This run uses the IHP SG13G2 PDK with a modified .lib file. The gates' delay, capacitance and power values were changed, so the results differ from those of the original IHP SG13G2. The other PDK files (.lef, .gds, wire RC) are unchanged.

--- config.mk ---
export PLATFORM = ihp-sg13g2
export DESIGN_NAME = spi_slave_frame_bridge
export DESIGN_NICKNAME = d
export VERILOG_FILES = /design/src/rtl/spi_bridge_pkg.sv /design/src/rtl/spi_bridge_rx_fifo.sv /design/src/rtl/spi_slave_frame_bridge.sv
export SDC_FILE = /design/constraint.sdc
export NUM_CORES = 1
export LEC_CHECK = 0
export BUFFER_PORTS_ARGS = -buffer_cell sg13g2_buf_2
export CAP_MARGIN = 20
export CELL_PAD_IN_SITES_DETAIL_PLACEMENT = 1
export CELL_PAD_IN_SITES_GLOBAL_PLACEMENT = 1
export CORE_AREA = 20 20 113 139
export CTS_CLUSTER_SIZE = 6
export DETAILED_ROUTE_END_ITERATION = 7
export DIE_AREA = 0 0 133 159
export GPL_ROUTABILITY_DRIVEN = 0
export GPL_TIMING_DRIVEN = 0
export LIB_FILES = /design/modified/sg13g2_stdcell_typ_1p20V_25C.lib
export PLACE_DENSITY_LB_ADDON = 0.3
export SLEW_MARGIN = 15
export SYNTH_ARGS = -nofsm -noshare
export SYNTH_HDL_FRONTEND = slang
export SYNTH_SLANG_ARGS = --single-unit
--- constraint.sdc ---
create_clock -name CLK -period 1.1 [get_ports CLK]
set_clock_uncertainty 0.05 [all_clocks]
set_input_delay 0.165 -clock CLK [delete_from_list [all_inputs] [get_ports CLK]]
set_output_delay 0.165 -clock CLK [all_outputs]
set_load 0.02 [all_outputs]
--- src/rtl/spi_bridge_pkg.sv ---
//------------------------------------------------------------------------------
// spi_bridge_pkg : shared types and sizing helpers for the SPI frame bridge
// Rev 1.0
//------------------------------------------------------------------------------
`default_nettype none

package spi_bridge_pkg;

    typedef enum logic [1:0] {
        SYNC_WAIT = 2'd0,
        IDLE      = 2'd1,
        ACTIVE    = 2'd2,
        CAPTURE   = 2'd3
    } state_t;

    localparam int RX_DEPTH_DEFAULT = 4;
    // Extra MSB distinguishes full from empty when the address bits match.
    localparam int RX_PTR_W = $clog2(RX_DEPTH_DEFAULT) + 1;

    function automatic int rx_ptr_width(input int depth);
        return $clog2(depth) + 1;
    endfunction

endpackage

`default_nettype wire

--- src/rtl/spi_bridge_rx_fifo.sv ---
//------------------------------------------------------------------------------
// spi_bridge_rx_fifo : synchronous first-word-fall-through FIFO, full/empty flags
// Rev 1.0
//------------------------------------------------------------------------------
`default_nettype none

module spi_bridge_rx_fifo
    import spi_bridge_pkg::*;
#(
    parameter int WIDTH = 8,
    parameter int DEPTH = RX_DEPTH_DEFAULT
) (
    input  logic             clk,
    input  logic             rst,
    input  logic             i_wr_en,
    input  logic [WIDTH-1:0] i_wr_data,
    input  logic             i_rd_en,
    output logic [WIDTH-1:0] o_rd_data,
    output logic             o_full,
    output logic             o_empty
);

    localparam int PTR_W  = rx_ptr_width(DEPTH);
    localparam int ADDR_W = PTR_W - 1;

    logic [WIDTH-1:0] r_mem [DEPTH];
    logic [PTR_W-1:0] r_wr_ptr;
    logic [PTR_W-1:0] r_rd_ptr;
    logic             w_empty;
    logic             w_full;
    logic             w_do_rd;
    logic             w_do_wr;

    assign w_empty = (r_wr_ptr == r_rd_ptr);
    assign w_full  = (r_wr_ptr[ADDR_W] != r_rd_ptr[ADDR_W]) &&
                     (r_wr_ptr[ADDR_W-1:0] == r_rd_ptr[ADDR_W-1:0]);

    // A simultaneous pop frees the slot, so a write into a full FIFO still lands.
    assign w_do_rd = i_rd_en && !w_empty;
    assign w_do_wr = i_wr_en && (!w_full || w_do_rd);

    always_ff @(posedge clk or posedge rst) begin
        if (rst) begin
            r_wr_ptr <= '0;
            r_rd_ptr <= '0;
        end else begin
            if (w_do_wr) begin
                r_wr_ptr <= r_wr_ptr + 1'b1;
            end
            if (w_do_rd) begin
                r_rd_ptr <= r_rd_ptr + 1'b1;
            end
        end
    end

    always_ff @(posedge clk) begin
        if (w_do_wr) begin
            r_mem[r_wr_ptr[ADDR_W-1:0]] <= i_wr_data;
        end
    end

    assign o_rd_data = w_empty ? '0 : r_mem[r_rd_ptr[ADDR_W-1:0]];
    assign o_full    = w_full;
    assign o_empty   = w_empty;

endmodule

`default_nettype wire

--- src/rtl/spi_slave_frame_bridge.sv ---
//------------------------------------------------------------------------------
// spi_slave_frame_bridge : CLK-side bridge between SPI slave core frame words
// and valid/ready streams. Optional SPI_BRIDGE_OVERRUN_CNT_EN adds OVERRUN_COUNT.
// Rev 1.0
//------------------------------------------------------------------------------
`default_nettype none

module spi_slave_frame_bridge
    import spi_bridge_pkg::*;
#(
    parameter int                     PACK_LENGTH     = 8,
    parameter int                     RX_DEPTH        = 4,
    parameter logic [PACK_LENGTH-1:0] TX_IDLE_PATTERN = {PACK_LENGTH{1'b1}},
    parameter int                     SYNC_STAGES     = 2
) (
    input  logic                   CLK,
    input  logic                   IN_RESET,
    input  logic                   CS,
    input  logic [PACK_LENGTH-1:0] RX_FRAME_DATA,
    output logic [PACK_LENGTH-1:0] TX_FRAME_DATA,
    output logic [PACK_LENGTH-1:0] RX_DATA,
    output logic                   RX_VALID,
    input  logic                   RX_READY,
    input  logic [PACK_LENGTH-1:0] TX_DATA,
    input  logic                   TX_VALID,
    output logic                   TX_READY,
    output logic                   FRAME_ACTIVE,
    output logic                   RX_OVERRUN
`ifdef SPI_BRIDGE_OVERRUN_CNT_EN
    ,
    input  logic                   OVERRUN_CLR,
    output logic [7:0]             OVERRUN_COUNT
`endif
);

    localparam int FILL_W = $clog2(SYNC_STAGES + 1);

    state_t                   r_state;
    state_t                   w_state_nxt;
    logic [SYNC_STAGES-1:0]   r_cs_sync;
    logic                     r_cs_d;
    logic [FILL_W-1:0]        r_fill;
    logic                     w_fill_done;
    logic                     w_cs_s;
    logic                     w_cs_fall;
    logic                     w_cs_rise;
    logic                     r_loaded;
    logic [PACK_LENGTH-1:0]   r_shadow;
    logic [PACK_LENGTH-1:0]   r_tx_frame;
    logic                     w_tx_ready;
    logic                     w_tx_hs;
    logic                     w_pop;
    logic                     w_capture;
    logic                     w_fifo_wr;
    logic                     w_overrun;
    logic                     r_rx_overrun;
    logic                     w_full;
    logic                     w_empty;

    always_ff @(posedge CLK or posedge IN_RESET) begin
        if (IN_RESET) begin
            r_cs_sync <= '1;
            r_cs_d    <= 1'b1;
        end else begin
            r_cs_sync <= {r_cs_sync[SYNC_STAGES-2:0], CS};
            r_cs_d    <= r_cs_sync[SYNC_STAGES-1];
        end
    end

    assign w_cs_s    = r_cs_sync[SYNC_STAGES-1];
    assign w_cs_fall = r_cs_d && !w_cs_s;
    assign w_cs_rise = !r_cs_d && w_cs_s;

    // The synchroniser resets to 1, so cs_s is only trusted once it has been
    // refilled with real samples; otherwise a frame in progress would look idle.
    always_ff @(posedge CLK or posedge IN_RESET) begin
        if (IN_RESET) begin
            r_fill <= '0;
        end else if (!w_fill_done) begin
            r_fill <= r_fill + 1'b1;
        end
    end

    assign w_fill_done = (r_fill == FILL_W'(SYNC_STAGES));

    always_ff @(posedge CLK or posedge IN_RESET) begin
        if (IN_RESET) begin
            r_state <= SYNC_WAIT;
        end else begin
            r_state <= w_state_nxt;
        end
    end

    always_comb begin
        w_state_nxt = r_state;
        case (r_state)
            SYNC_WAIT: if (w_fill_done && w_cs_s) w_state_nxt = IDLE;
            IDLE:      if (w_cs_fall)             w_state_nxt = ACTIVE;
            ACTIVE:    if (w_cs_rise)             w_state_nxt = CAPTURE;
            CAPTURE:                              w_state_nxt = IDLE;
            default:                              w_state_nxt = SYNC_WAIT;
        endcase
    end

    assign w_tx_ready = !r_loaded && (r_state == IDLE);
    assign w_tx_hs    = TX_VALID && w_tx_ready;

    // A handshake only happens while unloaded, so it never races the clear.
    always_ff @(posedge CLK or posedge IN_RESET) begin
        if (IN_RESET) begin
            r_loaded <= 1'b0;
            r_shadow <= '0;
        end else if (w_tx_hs) begin
            r_loaded <= 1'b1;
            r_shadow <= TX_DATA;
        end else if ((r_state == IDLE) && w_cs_fall) begin
            r_loaded <= 1'b0;
        end
    end

    always_ff @(posedge CLK or posedge IN_RESET) begin
        if (IN_RESET) begin
            r_tx_frame <= TX_IDLE_PATTERN;
        end else if (r_state != ACTIVE) begin
            r_tx_frame <= r_loaded ? r_shadow : TX_IDLE_PATTERN;
        end
    end

    assign w_pop     = RX_VALID && RX_READY;
    assign w_capture = (r_state == CAPTURE);
    assign w_fifo_wr = w_capture && (!w_full || w_pop);
    assign w_overrun = w_capture && w_full && !w_pop;

    spi_bridge_rx_fifo #(
        .WIDTH (PACK_LENGTH),
        .DEPTH (RX_DEPTH)
    ) u_rx_fifo (
        .clk       (CLK),
        .rst       (IN_RESET),
        .i_wr_en   (w_fifo_wr),
        .i_wr_data (RX_FRAME_DATA),
        .i_rd_en   (w_pop),
        .o_rd_data (RX_DATA),
        .o_full    (w_full),
        .o_empty   (w_empty)
    );

    always_ff @(posedge CLK or posedge IN_RESET) begin
        if (IN_RESET) begin
            r_rx_overrun <= 1'b0;
        end else begin
            r_rx_overrun <= w_overrun;
        end
    end

`ifdef SPI_BRIDGE_OVERRUN_CNT_EN
    logic [7:0] r_ovr_cnt;

    always_ff @(posedge CLK or posedge IN_RESET) begin
        if (IN_RESET) begin
            r_ovr_cnt <= 8'd0;
        end else if (OVERRUN_CLR) begin
            r_ovr_cnt <= w_overrun ? 8'd1 : 8'd0;
        end else if (w_overrun && (r_ovr_cnt != 8'hFF)) begin
            r_ovr_cnt <= r_ovr_cnt + 8'd1;
        end
    end

    assign OVERRUN_COUNT = r_ovr_cnt;
`endif

    assign TX_FRAME_DATA = r_tx_frame;
    assign TX_READY      = w_tx_ready;
    assign RX_VALID      = !w_empty;
    assign FRAME_ACTIVE  = (r_state == ACTIVE);
    assign RX_OVERRUN    = r_rx_overrun;

endmodule

`default_nettype wire

--- ihp-sg13g2_excerpts/config.mk ---
# Some lines of ihp-sg13g2/config.mk
# The design's config.mk overrides what is set with ?=.
export DONT_USE_CELLS += \
sg13g2_lgcp_1 \
sg13g2_sighold \
sg13g2_slgcp_1 \
sg13g2_dfrbp_2
export IO_PLACER_V ?= Metal2
export IO_PLACER_H ?= Metal3
export CORE_MARGIN ?= 17.5
export PLACE_DENSITY ?= 0.65
export MIN_ROUTING_LAYER    ?= Metal2
export MAX_ROUTING_LAYER    ?= Metal5
--- ihp-sg13g2_excerpts/tech.lef ---
# Some lines of ihp-sg13g2/lef/sg13g2_tech.lef
LAYER Metal1
  TYPE ROUTING ;
  DIRECTION HORIZONTAL ;
  PITCH 0.42 ;
  WIDTH 0.16 ;
END Metal1
LAYER Metal2
  TYPE ROUTING ;
  DIRECTION VERTICAL ;
  PITCH 0.48 ;
  WIDTH 0.20 ;
END Metal2
LAYER Metal3
  TYPE ROUTING ;
  DIRECTION HORIZONTAL ;
  PITCH 0.42 ;
  WIDTH 0.20 ;
END Metal3
LAYER Metal4
  TYPE ROUTING ;
  DIRECTION VERTICAL ;
  PITCH 0.48 ;
  WIDTH 0.20 ;
END Metal4
LAYER Metal5
  TYPE ROUTING ;
  DIRECTION HORIZONTAL ;
  PITCH 0.42 ;
  WIDTH 0.20 ;
END Metal5
# Some lines of ihp-sg13g2/lef/sg13g2_stdcell.lef
SITE CoreSite
  CLASS CORE ;
  SIZE 0.48 BY 3.78 ;
END CoreSite
--- ihp-sg13g2_excerpts/setRC.tcl ---
# Some lines of ihp-sg13g2/setRC.tcl
# Resistance in kohm and capacitance in pF, per um of wire. Final timing uses extracted values instead.
set_layer_rc -layer Metal2 -resistance 2.53519E-03 -capacitance 1.69121E-04
set_layer_rc -layer Metal3 -resistance 1.54329E-03 -capacitance 1.82832E-04
set_layer_rc -layer Metal4 -resistance 6.31424E-04 -capacitance 1.66454E-04
set_layer_rc -layer Metal5 -resistance 6.84051E-04 -capacitance 8.57431E-05
set_wire_rc -signal -resistance 2.07259E-03 -capacitance 1.73072E-04
set_wire_rc -clock -resistance 2.48603E-03 -capacitance 1.44812E-04
--- ihp-sg13g2_excerpts/modified/cells.lib ---
/* Modified .lib (not the original IHP SG13G2 values) */
/* Excerpt of the modified library that the flow read. It holds, for a selection of cell families,
   the type with the most instances after synthesis. Some cells of the worst setup path after
   synthesis are included. Some of that path's arcs have their delay table, with only the index
   points near the path's slews and loads. Of an arc's conditions, only those that set its delay on
   the path are kept. Further tables are examples, with their first few index points only. Other
   cells, attributes and tables are omitted. */
/* /design/modified/sg13g2_stdcell_typ_1p20V_25C.lib (modified) */
library (sg13g2_stdcell_typ_1p20V_25C) {
  delay_model : table_lookup;
  capacitive_load_unit (1,pf);
  leakage_power_unit : "1pW";
  time_unit : "1ns";
  voltage_unit : "1V";
  input_threshold_pct_fall : 50;
  input_threshold_pct_rise : 50;
  nom_voltage : 1.2;
  output_threshold_pct_fall : 50;
  output_threshold_pct_rise : 50;
  slew_lower_threshold_pct_fall : 20;
  slew_lower_threshold_pct_rise : 20;
  slew_upper_threshold_pct_fall : 80;
  slew_upper_threshold_pct_rise : 80;
  power_lut_template (POWER_7x7ds1) {
    variable_1 : input_transition_time;
    variable_2 : total_output_net_capacitance;
  }
  lu_table_template (TIMING_DELAY_7x7ds1) {
    variable_1 : input_net_transition;
    variable_2 : total_output_net_capacitance;
  }
  power_lut_template (passive_POWER_7x1ds1) {
    variable_1 : input_transition_time;
  }
  cell (sg13g2_a21o_1) {
    area : 12.7008;
    cell_leakage_power : 189.955;
    pin (X) {
      direction : "output";
      function : "((A1*A2)+B1)";
      timing () {
        related_pin : "A1";
        timing_sense : positive_unate;
        timing_type : combinational;
        cell_rise (TIMING_DELAY_7x7ds1) {
          index_1 ("0.0186, 0.0966");
          index_2 ("0.001, 0.0234");
          values ( \
            "0.077538, 0.145402", \
            "0.111977, 0.179961" \
          );
        }
      }
    }
    pin (A1) {
      direction : "input";
      capacitance : 0.0032611;
    }
    pin (A2) {
      direction : "input";
      capacitance : 0.00336881;
    }
    pin (B1) {
      direction : "input";
      capacitance : 0.00315796;
    }
  }
  cell (sg13g2_and2_1) {
    area : 9.072;
    cell_leakage_power : 176.141;
    pin (X) {
      direction : "output";
      function : "(A*B)";
      timing () {
        related_pin : "B";
        timing_sense : positive_unate;
        timing_type : combinational;
        cell_rise (TIMING_DELAY_7x7ds1) {
          index_1 ("0.174, 0.3294");
          index_2 ("0.001, 0.0234");
          values ( \
            "0.0896878, 0.141394", \
            "0.111883, 0.165431" \
          );
        }
      }
    }
    pin (A) {
      direction : "input";
      capacitance : 0.00343246;
    }
    pin (B) {
      direction : "input";
      capacitance : 0.00342376;
    }
  }
  cell (sg13g2_buf_1) {
    area : 7.2576;
    pin (X) {
      direction : "output";
      function : "A";
      timing () {
        related_pin : "A";
        timing_sense : positive_unate;
        timing_type : combinational;
        cell_fall (TIMING_DELAY_7x7ds1) {
          index_1 ("0.0186, 0.0966");
          index_2 ("0.0234, 0.039, 0.0648");
          values ( \
            "0.0981808, 0.129924, 0.182153", \
            "0.129344, 0.161147, 0.213418" \
          );
        }
      }
    }
    pin (A) {
      direction : "input";
      capacitance : 0.00269343;
    }
  }
  cell (sg13g2_buf_2) {
    area : 9.072;
    pin (X) {
      direction : "output";
      function : "A";
      timing () {
        related_pin : "A";
        timing_sense : positive_unate;
        timing_type : combinational;
        cell_rise (TIMING_DELAY_7x7ds1) {
          index_1 ("0.0186, 0.0966");
          index_2 ("0.0468, 0.078");
          values ( \
            "0.114844, 0.15467", \
            "0.149898, 0.18968" \
          );
        }
      }
    }
    pin (A) {
      direction : "input";
      capacitance : 0.00311692;
    }
  }
  cell (sg13g2_buf_4) {
    area : 14.5152;
    cell_leakage_power : 381.21;
    pin (X) {
      direction : "output";
      function : "A";
    }
    pin (A) {
      direction : "input";
      capacitance : 0.00440556;
    }
  }
  cell (sg13g2_dfrbpq_1) {
    area : 48.9888;
    cell_leakage_power : 903.613;
    pin (Q) {
      direction : "output";
      function : "IQ";
      timing () {
        related_pin : "CLK";
        timing_sense : non_unate;
        timing_type : rising_edge;
        cell_fall (TIMING_DELAY_7x7ds1) {
          index_1 ("0.0186, 0.0966, 0.174");
          index_2 ("0.001, 0.0234, 0.039");
          values ( \
            "0.0987424, 0.133836, 0.155988", \
            "0.122812, 0.157986, 0.180226", \
            "0.138993, 0.174148, 0.196364" \
          );
        }
      }
    }
    pin (CLK) {
      direction : "input";
      capacitance : 0.00290816;
      internal_power () {
        rise_power (passive_POWER_7x1ds1) {
          index_1 ("0.0186, 0.0966, 0.174");
          values ( \
            "0.0104945, 0.0101275, 0.0101526" \
          );
        }
      }
    }
    pin (D) {
      direction : "input";
      capacitance : 0.0014906;
    }
    pin (RESET_B) {
      direction : "input";
      capacitance : 0.00534099;
    }
    ff (IQ,IQN) {
      clear : "RESET_B'";
      clocked_on : "CLK";
      next_state : "D";
    }
  }
  cell (sg13g2_inv_1) {
    area : 5.4432;
    cell_leakage_power : 74.9738;
    pin (Y) {
      direction : "output";
      function : "!(A)";
      timing () {
        related_pin : "A";
        timing_sense : negative_unate;
        timing_type : combinational;
        cell_rise (TIMING_DELAY_7x7ds1) {
          index_1 ("0.0186, 0.0966, 0.174");
          index_2 ("0.001, 0.0234, 0.039");
          values ( \
            "0.020976, 0.0865948, 0.1307", \
            "0.0406301, 0.129927, 0.175789", \
            "0.0504485, 0.164251, 0.215462" \
          );
        }
      }
    }
    pin (A) {
      direction : "input";
      capacitance : 0.00375636;
    }
  }
  cell (sg13g2_mux2_1) {
    area : 18.144;
    cell_leakage_power : 418.776;
    pin (X) {
      direction : "output";
      function : "(!S*A0)+(S*A1)";
      timing () {
        related_pin : "S";
        timing_sense : negative_unate;
        timing_type : combinational;
        when : "(A0 * !A1)";
        cell_fall (TIMING_DELAY_7x7ds1) {
          index_1 ("0.0186, 0.0966, 0.174, 0.3294");
          index_2 ("0.001, 0.0234");
          values ( \
            "0.098411, 0.145326", \
            "0.122114, 0.168978", \
            "0.137219, 0.183999", \
            "0.158885, 0.205732" \
          );
        }
      }
      internal_power () {
        related_pin : "S";
        rise_power (POWER_7x7ds1) {
          index_1 ("0.0186, 0.0966, 0.174");
          index_2 ("0.001, 0.0234, 0.039");
          values ( \
            "0.00599067, 0.00624186, 0.00626001", \
            "0.00593038, 0.00616884, 0.00620739", \
            "0.00590979, 0.00610152, 0.00614218" \
          );
        }
      }
    }
    pin (A0) {
      direction : "input";
      capacitance : 0.00400399;
    }
    pin (A1) {
      direction : "input";
      capacitance : 0.00415384;
    }
    pin (S) {
      direction : "input";
      capacitance : 0.00727245;
    }
  }
  cell (sg13g2_nand3b_1) {
    area : 12.7008;
    cell_leakage_power : 294.608;
    pin (Y) {
      direction : "output";
      function : "!(!A_N*B*C)";
      timing () {
        related_pin : "A_N";
        timing_sense : positive_unate;
        timing_type : combinational;
        cell_rise (TIMING_DELAY_7x7ds1) {
          index_1 ("0.0186, 0.0966, 0.174");
          index_2 ("0.001, 0.0234, 0.039");
          values ( \
            "0.0499662, 0.108745, 0.148177", \
            "0.0803958, 0.139751, 0.179316", \
            "0.0997205, 0.159477, 0.199095" \
          );
        }
      }
      internal_power () {
        related_pin : "C";
        rise_power (POWER_7x7ds1) {
          index_1 ("0.0186, 0.0966, 0.174");
          index_2 ("0.001, 0.0234");
          values ( \
            "0.00145724, 0.00146738", \
            "0.00133542, 0.0014055", \
            "0.00137461, 0.00137035" \
          );
        }
      }
    }
    pin (A_N) {
      direction : "input";
      capacitance : 0.00242259;
    }
    pin (B) {
      direction : "input";
      capacitance : 0.00324067;
    }
    pin (C) {
      direction : "input";
      capacitance : 0.00325893;
    }
  }
  cell (sg13g2_nor3_1) {
    area : 9.072;
    pin (Y) {
      direction : "output";
      function : "!(A+B+C)";
      timing () {
        related_pin : "A";
        timing_sense : negative_unate;
        timing_type : combinational;
        cell_rise (TIMING_DELAY_7x7ds1) {
          index_1 ("0.0186, 0.0966");
          index_2 ("0.0234, 0.039, 0.0648");
          values ( \
            "0.201189, 0.300864, 0.465396", \
            "0.221178, 0.321165, 0.486274" \
          );
        }
      }
    }
    pin (A) {
      direction : "input";
      capacitance : 0.00373362;
    }
    pin (B) {
      direction : "input";
      capacitance : 0.0037476;
    }
    pin (C) {
      direction : "input";
      capacitance : 0.00359446;
    }
  }
  cell (sg13g2_nor4_1) {
    area : 10.8864;
    cell_leakage_power : 198.526;
    pin (Y) {
      direction : "output";
      function : "!(A+B+C+D)";
    }
    pin (A) {
      direction : "input";
      capacitance : 0.00370357;
    }
    pin (B) {
      direction : "input";
      capacitance : 0.00372372;
    }
    pin (C) {
      direction : "input";
      capacitance : 0.00368569;
    }
    pin (D) {
      direction : "input";
      capacitance : 0.00351241;
    }
  }
  cell (sg13g2_o21ai_1) {
    area : 9.072;
    cell_leakage_power : 283.674;
    pin (Y) {
      direction : "output";
      function : "!((A1+A2)*B1)";
      timing () {
        related_pin : "A1";
        timing_sense : negative_unate;
        timing_type : combinational;
        cell_rise (TIMING_DELAY_7x7ds1) {
          index_1 ("0.0186, 0.0966, 0.174");
          index_2 ("0.001, 0.0234");
          values ( \
            "0.0748625, 0.250462", \
            "0.10679, 0.286756", \
            "0.12755, 0.317817" \
          );
        }
      }
    }
    pin (A1) {
      direction : "input";
      capacitance : 0.00509104;
    }
    pin (A2) {
      direction : "input";
      capacitance : 0.00504431;
    }
    pin (B1) {
      direction : "input";
      capacitance : 0.00484654;
    }
  }
  cell (sg13g2_or4_1) {
    area : 14.5152;
    cell_leakage_power : 142.725;
    pin (X) {
      direction : "output";
      function : "(A+B+C+D)";
      timing () {
        related_pin : "A";
        timing_sense : positive_unate;
        timing_type : combinational;
        cell_rise (TIMING_DELAY_7x7ds1) {
          index_1 ("0.0186, 0.0966, 0.174");
          index_2 ("0.001, 0.0234, 0.039");
          values ( \
            "0.0817355, 0.166001, 0.219465", \
            "0.133862, 0.217943, 0.271425", \
            "0.169883, 0.255458, 0.308745" \
          );
        }
      }
    }
    pin (A) {
      direction : "input";
      capacitance : 0.00380414;
    }
    pin (B) {
      direction : "input";
      capacitance : 0.00367081;
    }
    pin (C) {
      direction : "input";
      capacitance : 0.00362265;
    }
    pin (D) {
      direction : "input";
      capacitance : 0.00350197;
    }
  }
  cell (sg13g2_tiehi) {
    area : 7.2576;
    cell_leakage_power : 77.8086;
    pin (L_HI) {
      direction : "output";
      function : "1";
    }
  }
  cell (sg13g2_xnor2_1) {
    area : 14.5152;
    cell_leakage_power : 220.087;
    pin (Y) {
      direction : "output";
      function : "!(A^B)";
      timing () {
        related_pin : "A";
        timing_sense : non_unate;
        timing_type : combinational;
        cell_rise (TIMING_DELAY_7x7ds1) {
          index_1 ("0.0186, 0.0966");
          index_2 ("0.001, 0.0234, 0.039");
          values ( \
            "0.0484125, 0.165909, 0.245949", \
            "0.0729246, 0.194539, 0.274902" \
          );
        }
      }
    }
    pin (A) {
      direction : "input";
      capacitance : 0.00770185;
    }
    pin (B) {
      direction : "input";
      capacitance : 0.00697098;
    }
  }
}
# results with the modified .lib
# ---- After elaboration in Yosys (flattened, before gate mapping)
# Memory sizes are Yosys's and may differ from the RTL's.
# Cells that the tools add are included.
dict set report totals {
  elab_cells 59
  out_inout_bits 20
  reg_bits 31
  mem_count 1
  ram_bits 32
}
dict set report classes {
  reduce_logical 24
  n_eq_ne 11
  n_addsub 3
  muxes 10
}
# memory depth word_bits read_ports rd_ports_with_merged_regs write_ports line
set memory_table {}
lappend memory_table {u_rx_fifo.r_mem 4 8 1 0 1 spi_bridge_rx_fifo.sv:26} ;# logic [WIDTH-1:0] r_mem [DEPTH];
# op n
set ops {}
lappend ops {{$mux W8} 2}
lappend ops {{$logic_and A1 B1 Y1} 13}
lappend ops {{$pmux W2 S4} 1}
lappend ops {{$add A3 B1 Y3 const B} 2}
lappend ops {{$eq A2 B2 Y1 const B} 3}
lappend ops {{$logic_not A1 Y1} 6}
lappend ops {{$mux W2} 3}
lappend ops {{$ne A2 B2 Y1 const B} 3}
lappend ops {{$mux W1} 4}
lappend ops {{$eq A3 B3 Y1} 1}
lappend ops {{$reduce_and A3 Y1} 1}
lappend ops {{$add A2 B1 Y2 const B} 1}
lappend ops {{$eq A2 B1 Y1 const B} 1}
lappend ops {{$eq A2 B2 Y1} 1}
lappend ops {{$logic_not A2 Y1} 1}
lappend ops {{$logic_or A1 B1 Y1} 2}
lappend ops {{$ne A2 B1 Y1 const B} 1}
lappend ops {{$reduce_bool A2 Y1} 1}
lappend ops {{$ne A1 B1 Y1} 1}

# ---- Longest topological paths before layout
dict set report logic_depth {
  ltp_word 8
  depth_mapped 6
  depth_no_buf 4
}

# ---- By module
# From an unflattened synthesis, not the netlist that was laid out.
dict set report hier_totals {
  hier_cells 211
  area_unflattened_um2 5187.3
}
# module area_per_inst_um2 instances cells_each
set by_module_without_submodules {}
lappend by_module_without_submodules {spi_bridge_rx_fifo 3302.2 1 123}
lappend by_module_without_submodules {spi_slave_frame_bridge 1885.1 1 88}

# ---- Worst setup path before layout
# Ideal clock, no wire load.
dict set report synth_path {
  path_type {flip-flop to flip-flop}
  from {reg r_loaded}
  to {reg r_shadow[0]}
  slack_ns 0.175
  stages_incl_launch_ff 6
  required_time_ns 0.974
  t_arrival_ns 0.799
  n_path_buf 2
  cell_sequence {dfrbpq_1 > buf_1 > nor3_1 > and2_1 > buf_2 > mux2_1}
}
dict set report synth_via {
  elab_chain_len 3
}
# element line
set synth_rtl {}
lappend synth_rtl {{from (decl)} spi_slave_frame_bridge.sv:47} ;# logic r_loaded;
lappend synth_rtl {{from (signal assigned)} spi_slave_frame_bridge.sv:111} ;# r_loaded <= 1'b0;
lappend synth_rtl {{from (signal assigned)} spi_slave_frame_bridge.sv:114} ;# r_loaded <= 1'b1;
lappend synth_rtl {{from (signal assigned)} spi_slave_frame_bridge.sv:117} ;# r_loaded <= 1'b0;
lappend synth_rtl {{$logic_not A1 Y1} spi_slave_frame_bridge.sv:105} ;# assign w_tx_ready = !r_loaded && (r_state == IDLE);
lappend synth_rtl {{$logic_and A1 B1 Y1} spi_slave_frame_bridge.sv:105}
lappend synth_rtl {{net TX_READY} spi_slave_frame_bridge.sv:26} ;# output logic TX_READY,
lappend synth_rtl {{$logic_and A1 B1 Y1} spi_slave_frame_bridge.sv:106} ;# assign w_tx_hs = TX_VALID && w_tx_ready;
lappend synth_rtl {{to (signal assigned)} spi_slave_frame_bridge.sv:112} ;# r_shadow <= '0;
lappend synth_rtl {{to (signal assigned)} spi_slave_frame_bridge.sv:115} ;# r_shadow <= TX_DATA;
lappend synth_rtl {{to (decl)} spi_slave_frame_bridge.sv:48} ;# logic [PACK_LENGTH-1:0] r_shadow;
# The timed path passes the listed nets, and every way through them passes these cells.
# A chain may end at the register's enable or synchronous reset.

# ---- Worst setup path after layout
dict set report layout_path {
  from {reg u_rx_fifo.r_rd_ptr[1]}
  to {out RX_DATA[0]}
}
dict set report layout_via {
  elab_chain_len 2
}
# element line
set layout_rtl {}
lappend layout_rtl {{from (decl)} spi_bridge_rx_fifo.sv:28} ;# logic [PTR_W-1:0] r_rd_ptr;
lappend layout_rtl {{from (signal assigned)} spi_bridge_rx_fifo.sv:51} ;# r_rd_ptr <= r_rd_ptr + 1'b1;
lappend layout_rtl {{$mem_v2 Z4 W8 or $eq A3 B3 Y1 (tied branches)} n/a}
lappend layout_rtl {{$mux W8 (*)} spi_bridge_rx_fifo.sv:62} ;# assign o_rd_data = w_empty ? '0 : r_mem[r_rd_ptr[ADDR_W-1:0]];
lappend layout_rtl {{to (decl)} spi_slave_frame_bridge.sv:21} ;# output logic [PACK_LENGTH-1:0] RX_DATA,
# Every way passes the cells marked *; elsewhere a longest branch is shown, timed or not.

# ---- The excerpt's cells in the synthesized netlist
# lib_cell n area_um2
set synth_cell_usage {}
lappend synth_cell_usage {dfrbpq_1 63 3086.3}
lappend synth_cell_usage {mux2_1 40 725.8}
lappend synth_cell_usage {inv_1 17 92.5}
lappend synth_cell_usage {o21ai_1 11 99.8}
lappend synth_cell_usage {nand3b_1 9 114.3}
lappend synth_cell_usage {and2_1 9 81.6}
lappend synth_cell_usage {xnor2_1 7 101.6}
lappend synth_cell_usage {buf_4 4 58.1}
lappend synth_cell_usage {nor4_1 4 43.5}
lappend synth_cell_usage {buf_2 3 27.2}
lappend synth_cell_usage {buf_1 3 21.8}
lappend synth_cell_usage {nor3_1 2 18.1}
lappend synth_cell_usage {or4_1 1 14.5}
lappend synth_cell_usage {a21o_1 1 12.7}
lappend synth_cell_usage {tiehi 1 7.3}
lappend synth_cell_usage {{types not in the excerpt (10)} 24 495.3}
lappend synth_cell_usage {total 199 5000.4}

# ---- Slew, load and delay along the worst setup path after synthesis
# Ideal clock, no wire load.
dict set report synth_path_start {
  path_type {flip-flop to flip-flop}
  launch_clk_at_ns 0.0000
}
# lib_cell pins edges input_slew_ns output_load_pF cell_delay_ns t_out_ns
set synth_arcs {}
lappend synth_arcs {dfrbpq_1 {CLK -> Q} {rise -> fall} 0.0000 0.0027 0.0956 0.0956}
lappend synth_arcs {buf_1 {A -> X} {fall -> fall} 0.0123 0.0321 0.1133 0.2089}
lappend synth_arcs {nor3_1 {A -> Y} {fall -> rise} 0.0961 0.0235 0.2217 0.4306}
lappend synth_arcs {and2_1 {B -> X} {rise -> rise} 0.2372 0.0032 0.1038 0.5344}
lappend synth_arcs {buf_2 {A -> X} {rise -> rise} 0.0239 0.0620 0.1366 0.6709}
lappend synth_arcs {mux2_1 {S -> X} {rise -> fall} 0.1226 0.0015 0.1282 0.7992}
dict set report synth_path_end {
  t_arrival_ns 0.7992
  required_time_ns 0.9742
  slack_ns 0.1750
}

# results with the modified .lib
==> flow_summary.toml <==
[routing]
first_pass_iters = 4
final_antenna_net_count = 0
dr_total_vias = 1955
vias_per_cell = 5.784
wl_per_cell_um = 29.49
wirelength_um = 9968
drc = 0
drtIter0Drc = 108

[timing]
drv_slew = 0
worst_pin_slew_ns = 0.2897
drv_fanout = 1
max_freq_ghz = 0.8464
setup_viol = 9
setup_ws_ns = -0.08151
slew_headroom = 0.8845
min_period_ns = 1.182
finalHoldViolCount = 0
post-route-period-util = 1.074
rsz0062_at_grt = "true"

[critical_path]
r2r_slack_ns = 0.06
arrival_ns = 0.97
crit_chain = "buf_1 -> buf_8 -> mux4_1 -> and2_2 -> buf_8"
cp_top_family = "buffers and inverters"
startpoint_type = "register"
crit_top_cell = "buf_8"
path_buf_inv = 3
timing.rr.start = "u_rx_fifo.r_wr_ptr[1]$_DFFE_PP0P_"
path_class = "reg -> out"
crit_fanout = 8
cp_slowest_cell = "buf_1"
r2r-end = "u_rx_fifo.r_mem[3][6]$_DFFE_PP_"
rr_worst_depth = 7
end_kind = "primary output"
crit_required_ns = 0.88
slowest_delay_ns = 0.15

[global_routing]
antenna_found_initial = 0
grtUsagemetal3 = 0.08996
grt_pass1_wl_um = 15030
use_metal4 = 0.005904
gr-usage-metal2 = 0.1826
grt.overflow.total = 0
grt_max_degree = 17
grt_pass1_vias = 2147
top_usage_layer = "Metal2"
grt_usage = 0.06668

[clocking]
path_clk_slew_ns = 0.03
clk_path_buf_depth = 2
cts_root_buffer = "buf_4"
clock_sinks = 63
cts_tree = "built"
cts-buffers-inserted = 17
htreeDepth = 4
clk_latency_ns = 0.32

[power]
ir_worst_vdd_uv = 10340
power.total_mw = 8.920
pwr_density_cell_mw_per_mm2 = 1305
p_leak_nw = 355.6

[finish]
final_cell_count_no_fill = 338
final_common_cell = "dfrbpq_1"
fin_area_mm2 = 0.006837
area_delta_synth_final_pct = 36.72
antenna_cells = 0
layout-drive-gt1-share = 0.2604
final_cell_mix = "dfrbpq_1, mux2_1, buf_2"
nets = 360

[place]
dp_hpwl_um = 6546
io_buffers = 40
place_area_mm2 = 0.005683
dp.cells = 283

[logic_synthesis]
yosys.area.top_type_share = 0.6172
syn_avg_cell_area_um2 = 25.13
ys_warn_count = 1
synth.distinct_cells = 25
synth_flop_cell = "dfrbpq_1"
synth_area_leaders = "dfrbpq_1, mux2_1, mux4_1, nand3b_1, xnor2_1"
synth_area_mm2 = 0.005000
synth-seq-cells = 63
yosysSeqAreaShare = 0.6172
synthCells = 199
yosysTopAreaCell = "dfrbpq_1"

[die]
core_area_mm2 = 0.01051
tap_cells = 0
dieWidth_um = 133
initial_core_util = 0.4760
row_count = 30
die_y_um = 159
die_area_mm2 = 0.02115
boundaryPins = 41

[outcome]
violations = "max-fanout violations, negative setup slack"
status = "finished with violations"

[min_path]
hold_path.startpoint = "r_cs_sync[0]$_DFF_PP1_"
min_delay_worst_endpoint = "r_cs_sync[1]$_DFF_PP1_"
hold_path_class = "reg -> reg"
holdPathStages = 0

[job]
max_cap_violations = 0
[how the worst max path moves through the flow]
stage | startpoint | endpoint | cells past startpoint
final | u_rx_fifo.r_rd_ptr[1]$_DFFE_PP0P_ | RX_DATA[0] | 5
after global routing | u_rx_fifo.r_wr_ptr[1]$_DFFE_PP0P_ | RX_DATA[0] | 5
after CTS | u_rx_fifo.r_rd_ptr[0]$_DFFE_PP0P_ | RX_DATA[0] | 6
after detailed placement | u_rx_fifo.r_rd_ptr[0]$_DFFE_PP0P_ | RX_DATA[0] | 6
after global placement | IN_RESET | TX_FRAME_DATA[5]$_DFFE_PP1P_ | 2
after floorplan | r_loaded$_DFFE_PP0P_ | r_shadow[0]$_DFFE_PP0P_ | 5
[state kept, by name (all words and copies together), names as in the netlist]
register and cells:
u_rx_fifo.r_wr_ptr 3, TX_FRAME_DATA 8, r_cs_d 1, r_fill 2, r_shadow 8, RX_OVERRUN 1, r_state 2, r_cs_sync 2
u_rx_fifo.r_mem 32, r_loaded 1, u_rx_fifo.r_rd_ptr 3
[per-layer routing]
metal   vias up  part of all wire  routed length, um
Metal5        -           0.00010                  1
Metal4        2             0.019                190
Metal3       27              0.38               3761
Metal2      918              0.60               6015
Metal1     1008                 -                  -
[logic make-up after synthesis]
| logic type | after synthesis | share of synthesized area |
|---|---|---|
| DFF | 63 | 0.6172 |
| muxes | 48 | 0.2061 |
| AOI/OAI and AO/OA | 13 | 0.02467 |
| and+or+nand+nor | 35 | 0.07402 |
| other | 1 | 0.001451 |
| xor gates and xnor gates | 11 | 0.03193 |
| buffers and inverters | 28 | 0.04463 |
[metrics by stage]
stage / utilization / setup slack (ns) / TNS, ns / hold WS, ns
after floorplan: - / 0.1751 / 0 / 0.06648
after global placement: 0.5320 / -0.04422 / -1.106 / 0.06753
after detailed placement: 0.5409 / -0.1467 / -2.397 / 0.07227
after CTS: 0.6442 / -0.1224 / -0.9884 / 0.06568
after global routing: 0.6508 / -0.1476 / -1.302 / 0.06326
final: 0.6508 / -0.08151 / -0.5916 / 0.07757
[layout make-up]
| type | instances | area (um^2) |
|---|---|---|
| multi-input combinational | 107 | 1711 |
| timing repair buffer | 94 | 1198 |
| clock buffer | 18 | 401.0 |
| tie | 32 | 232.2 |
| fill | 595 | 3669 |
| sequential | 63 | 3099 |
| buffer | 7 | 97.98 |
| inverter | 17 | 97.98 |
[report_power, final]
part / switching (mW) / total, mW / internal [mW]
Clock: 0.661 / 1.34 / 0.678
Combinational: 1.53 / 2.93 / 1.40
Sequential: 0.421 / 4.65 / 4.23
Total: 2.61 / 8.92 / 6.31
[synth_stat cells, drive strengths merged (2+ instances only)]
library cell / count
buf: 11
xnor2: 7
and2: 9
nand2: 4
o21ai: 11
mux4: 8
nor2: 2
mux2: 40
nor4: 5
nand3b: 9
inv: 17
xor2: 4
nor3: 2
dfrbpq: 63
[timing repair]
item,4_1_cts,5_1_grt
endpoints found under the hold margin,43,0
gates resized for setup,39,13
hold buffers,18,0
pin swaps,10,9
setup endpoints to repair,28,21
setup buffers,18,8
No activity file was read; power rests on OpenSTA's default activity.
